## src/rtl/lsu_mem_port.sv

```systemverilog
// lsu_mem_port: single-outstanding load/store port between execute and data memory.
// Ports:
//   i_clk, i_rst_n                 clock, asynchronous active-low reset
//   i_valid / o_ready              op handshake from execute (ready only when idle)
//   i_load, i_store, i_funct3      op kind and RV32I width code
//   i_addr, i_wdata                effective byte address, store data
//   i_rd_addr, i_rd_en, i_tid      load destination and issuing thread
//   o_mem_*                        word-aligned request with byte enables and lane data
//   i_mem_gnt, i_mem_rvalid/rdata  grant and read response
//   o_wb_*                         load result to writeback (one-cycle pulse)
//   o_err_*                        misaligned / illegal op report (one-cycle pulse)
module lsu_mem_port #(
   parameter int XLEN     = 32,
   parameter int ADDR_LEN = 32,
   parameter int TID_W    = 2
) (
   input  logic                i_clk,
   input  logic                i_rst_n,
   input  logic                i_valid,
   output logic                o_ready,
   input  logic                i_load,
   input  logic                i_store,
   input  logic [2:0]          i_funct3,
   input  logic [ADDR_LEN-1:0] i_addr,
   input  logic [XLEN-1:0]     i_wdata,
   input  logic [4:0]          i_rd_addr,
   input  logic                i_rd_en,
   input  logic [TID_W-1:0]    i_tid,
   output logic                o_mem_req,
   output logic                o_mem_we,
   output logic [ADDR_LEN-1:0] o_mem_addr,
   output logic [3:0]          o_mem_be,
   output logic [XLEN-1:0]     o_mem_wdata,
   input  logic                i_mem_gnt,
   input  logic                i_mem_rvalid,
   input  logic [XLEN-1:0]     i_mem_rdata,
   output logic                o_wb_valid,
   output logic                o_wb_rd_en,
   output logic [4:0]          o_wb_rd_addr,
   output logic [TID_W-1:0]    o_wb_tid,
   output logic [XLEN-1:0]     o_wb_data,
   output logic                o_err_valid,
   output logic [TID_W-1:0]    o_err_tid,
   output logic [ADDR_LEN-1:0] o_err_addr
);
   typedef enum logic [1:0] {IDLE, REQ, WAIT} state_t;
   state_t r_state, w_next;
   logic                w_accept, w_ld_ok, w_st_ok, w_err, w_misal, w_resp;
   logic [3:0]          w_be;
   logic [XLEN-1:0]     w_wdata, w_ldata;
   logic [7:0]          w_byte;
   logic [15:0]         w_half;
   logic                r_we, r_rd_en, r_wb_valid, r_err_valid;
   logic [3:0]          r_be;
   logic [2:0]          r_funct3;
   logic [4:0]          r_rd_addr;
   logic [TID_W-1:0]    r_tid;
   logic [ADDR_LEN-1:0] r_addr, r_mem_addr;
   logic [XLEN-1:0]     r_mem_wdata, r_wb_data;

   assign o_ready  = (r_state == IDLE);
   assign w_accept = i_valid && o_ready;
   assign w_resp   = (r_state == WAIT) && i_mem_rvalid;
   assign w_ld_ok  = i_funct3 inside {3'b000, 3'b001, 3'b010, 3'b100, 3'b101};
   assign w_st_ok  = i_funct3 inside {3'b000, 3'b001, 3'b010};
   assign w_misal  = (i_funct3[1:0] == 2'b01 && i_addr[0]) ||
                     (i_funct3[1:0] == 2'b10 && i_addr[1:0] != 2'b00);
   assign w_err    = (i_load == i_store) || !(i_load ? w_ld_ok : w_st_ok) || w_misal;
   assign w_be     = i_funct3[1:0] == 2'b00 ? 4'b0001 << i_addr[1:0] :
                     i_funct3[1:0] == 2'b01 ? (i_addr[1] ? 4'b1100 : 4'b0011) : 4'b1111;
   // Narrow stores are replicated across lanes so the byte enables alone pick the target.
   assign w_wdata  = i_funct3[1:0] == 2'b00 ? {4{i_wdata[7:0]}} :
                     i_funct3[1:0] == 2'b01 ? {2{i_wdata[15:0]}} : i_wdata;
   // Lane selection uses the byte offset captured at accept, not the aligned request address.
   assign w_half   = r_addr[1] ? i_mem_rdata[31:16] : i_mem_rdata[15:0];
   assign w_byte   = r_addr[0] ? w_half[15:8] : w_half[7:0];
   assign w_ldata  = r_funct3 == 3'b000 ? {{(XLEN-8){w_byte[7]}}, w_byte} :
                     r_funct3 == 3'b001 ? {{(XLEN-16){w_half[15]}}, w_half} :
                     r_funct3 == 3'b100 ? {{(XLEN-8){1'b0}}, w_byte} :
                     r_funct3 == 3'b101 ? {{(XLEN-16){1'b0}}, w_half} : i_mem_rdata;

   always_ff @(posedge i_clk or negedge i_rst_n) begin
      if (!i_rst_n) r_state <= IDLE;
      else          r_state <= w_next;
   end

   always_comb begin
      w_next = r_state;
      case (r_state)
         IDLE:    if (w_accept && !w_err) w_next = REQ;
         REQ:     if (i_mem_gnt) w_next = r_we ? IDLE : WAIT;
         WAIT:    if (i_mem_rvalid) w_next = IDLE;
         default: w_next = IDLE;
      endcase
   end

   always_ff @(posedge i_clk or negedge i_rst_n) begin
      if (!i_rst_n) begin
         r_we        <= 1'b0;
         r_be        <= '0;
         r_mem_addr  <= '0;
         r_mem_wdata <= '0;
         r_funct3    <= '0;
         r_addr      <= '0;
         r_tid       <= '0;
         r_rd_addr   <= '0;
         r_rd_en     <= 1'b0;
         r_wb_valid  <= 1'b0;
         r_wb_data   <= '0;
         r_err_valid <= 1'b0;
      end else begin
         r_wb_valid  <= w_resp;
         r_err_valid <= w_accept && w_err;
         if (w_accept) begin
            r_funct3  <= i_funct3;
            r_addr    <= i_addr;
            r_tid     <= i_tid;
            r_rd_addr <= i_rd_addr;
            r_rd_en   <= i_rd_en;
         end
         if (w_accept && !w_err) begin
            r_we        <= i_store;
            r_be        <= w_be;
            r_mem_addr  <= {i_addr[ADDR_LEN-1:2], 2'b00};
            r_mem_wdata <= w_wdata;
         end
         if (w_resp) r_wb_data <= w_ldata;
      end
   end

   assign o_mem_req    = (r_state == REQ);
   assign o_mem_we     = r_we;
   assign o_mem_addr   = r_mem_addr;
   assign o_mem_be     = r_be;
   assign o_mem_wdata  = r_mem_wdata;
   assign o_wb_valid   = r_wb_valid;
   // Writes to x0 still access memory but never reach the register file.
   assign o_wb_rd_en   = r_rd_en && (r_rd_addr != 5'd0);
   assign o_wb_rd_addr = r_rd_addr;
   assign o_wb_tid     = r_tid;
   assign o_wb_data    = r_wb_data;
   assign o_err_valid  = r_err_valid;
   assign o_err_tid    = r_tid;
   assign o_err_addr   = r_addr;
endmodule
```

## config.mk

```make
export PLATFORM = asap7
export DESIGN_NAME = lsu_mem_port
export DESIGN_NICKNAME = d
export VERILOG_FILES = /design/src/rtl/lsu_mem_port.sv
export SDC_FILE = /design/constraint.sdc
export NUM_CORES = 1
export LEC_CHECK = 0
export ABC_CLOCK_PERIOD_IN_PS = 243
export BUFFER_PORTS_ARGS = -buffer_cell BUFx2_ASAP7_75t_R
export CAP_MARGIN = 20
export CORE_AREA = 1 1 22.9 12.2
export CORNER = BC
export DETAILED_ROUTE_END_ITERATION = 6
export DIE_AREA = 0 0 23.9 13.2
export PLACE_DENSITY = 0.74
export SETUP_SLACK_MARGIN = 50.0
export SLEW_MARGIN = 5
export SYNTH_ARGS = -nofsm -noshare
export SYNTH_HDL_FRONTEND = slang
export SYNTH_SLANG_ARGS = --single-unit
```

## constraint.sdc

```tcl
# times in ps, capacitances in fF
create_clock -name i_clk -period 243 [get_ports i_clk]
set_input_delay 48.6 -clock i_clk [delete_from_list [all_inputs] [get_ports i_clk]]
set_output_delay 48.6 -clock i_clk [all_outputs]
set_load 3 [all_outputs]
```

==> flow_metrics.env, run 1 <==
export IMPL_status="finished, final reports clean"
export IMPL_syn_cell_area_um2=111
export IMPL_nNetsFinal=1361
export IMPL_worst_slew_pin_slew_ps=109
export IMPL_drcViolationCount=0
export IMPL_cts_root_buf="BUFx8"
export IMPL_clock_sinks=146
export IMPL_worstPathArrival_ps=257
export IMPL_crit_path_start="o_err_addr[1]"
export IMPL_rsz0062_at_grt="yes"
export IMPL_wl_m2_um=1250
export IMPL_rr_startpoint="o_err_addr[1]"
export IMPL_stdcell_count=1342
export IMPL_path_buf_inv=2
export IMPL_ant_nets=0
export IMPL_cts_made_buffers=17
export IMPL_n_antenna_cell=0
export IMPL_clock_path_buffers=2
export IMPL_gr_total_overflow=0
export IMPL_max_cap_viol_count=0
export IMPL_crit_chain="BUFx6f, NAND2x2, OA211x2, OR4x2, OA211x2, BUFx6f, AOI22x1"
export IMPL_vias_per_cell=6.95
export IMPL_fin_skew_ps=3.64
export IMPL_layout_drive_gt1_share_pct=43.0
export IMPL_slew_headroom_pct=65.9
export IMPL_p_total_mw=4.22
export IMPL_min_from="i_addr[30]"
export IMPL_synth_top_cell_area_share_pct=50.0
export IMPL_cts_tree="done"
export IMPL_cp_end_kind="flop"
export IMPL_setup_violations=0
export IMPL_wl_m3_um=1240
export IMPL_dp_hpwl_um=2240
export IMPL_die_w_um=23.9
export IMPL_drt_wl_total_um=3120
export IMPL_seqCellArea_um2=55.3
export IMPL_routedWlPerCell_um=2.32
export IMPL_critical_path_required_ps=284
export IMPL_place_congestion=0.572
export IMPL_clock_latency_ps=58
export IMPL_dr_pass1_iters=4
export IMPL_leakagePower_nw=88.7
export IMPL_syn_area_per_cell_um2=0.135
export IMPL_peakVddDrop_mv=14.4
export IMPL_critPathMaxFanout=8
export IMPL_syn_to_final_growth_pct=38.6
export IMPL_clk_pin_slew_ps=10
export IMPL_coreArea_um2=242
export IMPL_cpMaxStageDelayCell="DFFASRHQNx1"
export IMPL_grt_pass1_vias=8102
export IMPL_hold_ws_ps=3.71
export IMPL_hold_viol_final=0
export IMPL_multi_input_area_um2=45.8
export IMPL_die_height_um=13.2
export IMPL_grt_pass1_wl_um=4480
export IMPL_setup_tns_ps=0
export IMPL_drt_iter0_markers=259
export IMPL_ys_warn_count=1
export IMPL_min_period_ps=216
export IMPL_timing_final_ws_setup_ps=27.0
export IMPL_grt_usage_pct=11.3
export IMPL_yosysSeqAreaShare_pct=50.0
export IMPL_start_util_pct=45.8
export IMPL_dp_slack_ps=14.6
export IMPL_fp_row_count=41
export IMPL_power_density_nw_per_um2=27500
export IMPL_ys_ff_latch=146
export IMPL_critPathKind="reg2reg"
export IMPL_io_pins=261
export IMPL_ys_top_cells_by_area="DFFASRHQNx1 (50%), NAND2x1 (7.3%), INVx1 (7.2%)"
export IMPL_post_route_period_util_pct=88.9
export IMPL_nFillCells=1301
export IMPL_cp_top_family="compound AO/OA/AOI/OAI gates"
export IMPL_crit_path_max_incr_delay_ps=45
export IMPL_placed_cells=1273
export IMPL_die_area_um2=315
export IMPL_critPathLaunchType="flop"
export IMPL_grt_max_degree=42
export IMPL_hold_path_class="in2reg"
export IMPL_syn_inst=818
export IMPL_io_buffers=258
export IMPL_max_freq_ghz=4.63
export IMPL_vias=9327
export IMPL_htree_levels=4
export IMPL_yosys_cell_types_count=27
export IMPL_wl_m4_um=475
export IMPL_yosysTopAreaCell="DFFASRHQNx1"
export IMPL_drv_slew=0
[synth_stat cells]
library cell	instances
AND2x2	60
AND3x1	9
AND5x1	1
AO21x1	82
AO221x1	1
AO22x1	1
AO32x1	8
AOI211x1	15
AOI21x1	15
AOI22x1	25
BUFx12f	1
BUFx2	50
BUFx6f	2
DFFASRHQNx1	146
INVx1	183
NAND2x1	92
NAND2x2	1
NOR2x1	9
OA211x2	18
OA21x2	65
OAI21x1	1
OR2x2	1
OR3x1	28
OR4x1	1
OR4x2	1
TIEHIx1	1
TIELOx1	1
[flip-flops by register name, indices dropped and copies added, names as in the netlist, 3 cells and up]
register      cells
o_mem_be          4
o_wb_data        32
o_mem_wdata      32
o_err_addr       32
o_mem_addr       30
r_funct3          3
o_wb_rd_addr      5
[timing repair]
| action | in CTS | in global routing |
|---|---|---|
| pin swaps | 5 | 19 |
| gates resized for setup | 23 | 83 |
| setup buffers | 10 | 8 |
| hold endpoints to repair | 17 | 2 |
| gates cloned | 4 | 12 |
| setup endpoints to repair | 74 | 101 |
| hold buffers | 1 | 2 |
[kinds of logic after synthesis]
kind of cell / Yosys count / share of synthesized area (%)
buffers and inverters: 236 / 11.0
AO/OA/AOI/OAI: 231 / 22.8
AND/OR/NAND/NOR: 203 / 16.1
flip-flops: 146 / 50.0
other: 2 / 0.0790
[metrics by stage]
| stage | instance area, um^2 | util [%] |
|---|---|---|
| final | 153 | 63.4 |
| after global routing | 153 | 63.4 |
| after CTS | 147 | 60.8 |
| after detailed placement | 137 | 56.6 |
| after global placement | 137 | 56.6 |
| after floorplan | 118 | - |
[final timing paths]
| kind | end | slack [ps] | cells after the start |
|---|---|---|---|
| setup / recovery | o_wb_data[24] | 27 | 7 |
| hold / removal | o_mem_addr[30] | 4 | 2 |
| setup reg to reg | o_wb_data[24] | 27 | 7 |
| hold reg to reg | o_wb_data[19] | 39 | 1 |
| max in group asynchronous | o_err_tid[1] | 151 | 4 |
| min in group asynchronous | o_err_addr[3] | 12 | 3 |
[metal layers]
metal | share of wire [%] | global-route usage [%]
M6 | 0 | 0
M7 | 0 | 0
M2 | 40 | 30.4
M4 | 15 | 5.16
M3 | 40 | 17.5
M5 | 5.0 | 4.29
[final cells by class]
| cell class | instances | share of cell area (%) |
|---|---|---|
| clock buffer | 23 | 4.08 |
| clock inverter | 9 | 0.551 |
| inverter | 183 | 5.25 |
| multi-input combinational | 434 | 29.9 |
| sequential | 146 | 36.1 |
| tap | 82 | 1.56 |
| tie | 148 | 4.22 |
| timing repair buffer | 317 | 18.4 |
[report_power, final]
| part | total, mW | internal (mW) | switching [mW] | leakage [nW] |
|---|---|---|---|---|
| Sequential | 1.45 | 1.24 | 0.215 | 17.5 |
| Combinational | 1.58 | 0.748 | 0.832 | 64.3 |
| Clock | 1.18 | 0.753 | 0.430 | 6.87 |
| Total | 4.22 | 2.74 | 1.48 | 88.7 |
[placed cells by master, fill, tap and decap left out, types with 18 or more instances in the layout]
cell type	instances
BUFx2	258
INVx1	182
DFFASRHQNx1	146
TIEHIx1	146
AO21x1	82
OA21x2	65
AND2x2	59
NAND2x1	48
NAND2x2	45
OR3x1	28
AOI22x1	25
BUFx6f	24
BUFx16f	19
BUFx3	19
OA211x2	18
No activity file was read; power rests on OpenSTA's default activity.
==> inputs of run 2 (changes only) <==
--- a/config.mk
+++ b/config.mk
@@ -6,8 +6,7 @@
 export NUM_CORES = 1
 export LEC_CHECK = 0
 export ABC_CLOCK_PERIOD_IN_PS = 243
-export BUFFER_PORTS_ARGS = -buffer_cell BUFx2_ASAP7_75t_R
-export CAP_MARGIN = 20
+export BUFFER_PORTS_ARGS = -buffer_cell BUFx4_ASAP7_75t_R
 export CORE_AREA = 1 1 22.9 12.2
 export CORNER = BC
 export DETAILED_ROUTE_END_ITERATION = 6
==> flow_metrics.env, run 2 (synthesis results as in run 1) <==
export IMPL_status="finished, final reports clean"
export IMPL_critPathKind="reg2reg"
export IMPL_dr_pass1_iters=4
export IMPL_rr_startpoint="o_err_addr[1]"
export IMPL_r2r_slack_ps=28
export IMPL_nNetsFinal=1360
export IMPL_clk_pin_slew_ps=11
export IMPL_start_util_pct=45.8
export IMPL_coreArea_um2=242
export IMPL_slew_headroom_pct=61.5
export IMPL_cts_tree="done"
export IMPL_worstPathArrival_ps=259
export IMPL_layout_drive_gt1_share_pct=42.7
export IMPL_drt_wl_total_um=3150
export IMPL_p_seq_share_pct=32.8
export IMPL_dp_hpwl_um=2300
export IMPL_placed_cells=1273
export IMPL_die_height_um=13.2
export IMPL_vias_per_cell=6.96
export IMPL_die_w_um=23.9
export IMPL_io_buffers=258
export IMPL_final_common_cell="BUFx4"
export IMPL_drt_iter0_markers=248
export IMPL_p_int_mw=2.94
export IMPL_syn_to_final_growth_pct=45.4
export IMPL_ant_nets=0
export IMPL_htree_levels=4
export IMPL_hold_path_class="in2reg"
export IMPL_r2r_end="o_wb_data[24]"
export IMPL_worst_r2r_path_depth=7
export IMPL_setup_violations=0
export IMPL_grt_pass1_vias=8196
export IMPL_clock_sinks=146
export IMPL_p_sw_share_pct=33.5
export IMPL_max_freq_ghz=4.66
export IMPL_fin_skew_ps=8.13
export IMPL_clock_path_buffers=2
export IMPL_grt_usage_pct=11.8
export IMPL_grt_pass1_wl_um=4620
export IMPL_peakVddDrop_mv=16.5
export IMPL_cts_made_buffers=17
export IMPL_fp_row_count=41
export IMPL_critical_path_required_ps=288
export IMPL_grt_max_degree=50
export IMPL_power_switching_mw=1.48
export IMPL_vias=9329
export IMPL_place_congestion=0.575
export IMPL_hold_path_endpoint="o_mem_addr[19]"
export IMPL_clock_latency_ps=60
export IMPL_die_area_um2=315
export IMPL_p_clk_share_pct=26.7
export IMPL_cts_root_buf="BUFx8"
export IMPL_cp_end_kind="flop"
export IMPL_layout_common_cells="BUFx4 (253), INVx1 (182), DFFASRHQNx1 (146), TIEHIx1 (146), AO21x1 (82)"
export IMPL_p_comb_share_pct=40.5
export IMPL_critPathLaunchType="flop"
export IMPL_p_total_mw=4.42
export IMPL_critPathMaxFanout=8
export IMPL_max_cap_viol_count=0
export IMPL_gr_total_overflow=0
export IMPL_drv_slew=0
export IMPL_io_pins=261
export IMPL_hold_depth=2
export IMPL_n_antenna_cell=0
export IMPL_routedWlPerCell_um=2.35
export IMPL_stdcell_count=1341
export IMPL_min_from="i_addr[19]"
export IMPL_power_density_nw_per_um2=27500
export IMPL_setup_tns_ps=0
export IMPL_hold_viol_final=0
export IMPL_leakagePower_nw=98.1
export IMPL_drcViolationCount=0
export IMPL_min_period_ps=215
export IMPL_rsz0062_at_grt="yes"
export IMPL_post_route_period_util_pct=88.3
export IMPL_worst_slew_pin_slew_ps=123
[run 2: cell count changes in the layout (fill, tap and decap cells not counted), moves of 2 or more]
cell	change
NAND2x2	-5
BUFx12f	-4
BUFx2	-255
BUFx4	+250
BUFx16f	+4
NAND2x1	+5
BUFx8	-2
BUFx3	+2
INVx4	+4
INVx5	-4
[run 2: area by class of cell]
| cell class | count | area, um^2 |
|---|---|---|
| sequential | 146 | 55.3 |
| inverter | 183 | 8.05 |
| clock inverter | 10 | 0.875 |
| tap | 82 | 2.39 |
| fill | 1241 | 81.0 |
| clock buffer | 22 | 6.15 |
| tie | 148 | 6.47 |
| multi-input combinational | 435 | 45.8 |
| timing repair buffer | 315 | 36.0 |
[run 2: worst max-delay path by stage]
| stage | start | slack [ps] | cells past startpoint | to |
|---|---|---|---|---|
| finish | o_err_addr[1] | 28 | 7 | o_wb_data[24] |
| global route | o_err_addr[1] | 24 | 7 | o_wb_data[29] |
| CTS | o_wb_rd_addr[4] | 30 | 3 | o_wb_rd_en |
| detailed placement | i_addr[0] | 12 | 7 | o_mem_addr[19] |
| global placement | i_addr[0] | 15 | 7 | o_mem_wdata[17] |
| floorplan | o_err_addr[1] | 27 | 8 | o_wb_data[20] |
[run 2: stage by stage]
stage                     util [%]  hold WS, ps  worst slack [ps]  instance area [um^2]
after floorplan                  -         31.7              27.5                   118
after global placement        59.8         38.5              15.3                   145
after detailed placement      59.8         38.6              12.2                   145
after CTS                     63.6         1.23              29.6                   154
after global routing          66.5         3.71              24.5                   161
final                         66.5         5.82              28.4                   161
[run 2: critical path, stage by stage (launching register included)]
cell and delay [ps]:
DFFASRHQNx1 45, BUFx6f 18, NAND2x2 7, OA211x2 26
OR4x2 32, OA211x2 34, BUFx6f 19, AOI22x1 13
[run 2: per-layer routing]
layer  wire length (um)  track usage (%)
M3                 1270             18.3
M7                    0                0
M6                    0                0
M5                  167             4.65
M2                 1240             31.2
M4                  479             5.13
[run 2: timing repair]
| action | 4_1_cts | 5_1_grt |
|---|---|---|
| hold buffers | 0 | 1 |
| gates cloned | 3 | 12 |
| setup buffers | 11 | 9 |
| endpoints found under the setup margin | 51 | 99 |
| pin swaps | 16 | 18 |
| hold endpoints to repair | 0 | 2 |
| resized for setup | 12 | 69 |
[run 2: power by group through the flow]
| stage | clock [mW] | sequential [mW] | combinational (mW) |
|---|---|---|---|
| 4_1_cts | 1.18 | 1.43 | 1.72 |
| 5_1_grt | 1.22 | 1.47 | 1.87 |
| 3_3_place_gp | 0 | 1.44 | 1.69 |
| 3_5_place_dp | 0 | 1.44 | 1.69 |
| 2_1_floorplan | 0 | 1.41 | 1.01 |
| 6_report | 1.18 | 1.45 | 1.79 |
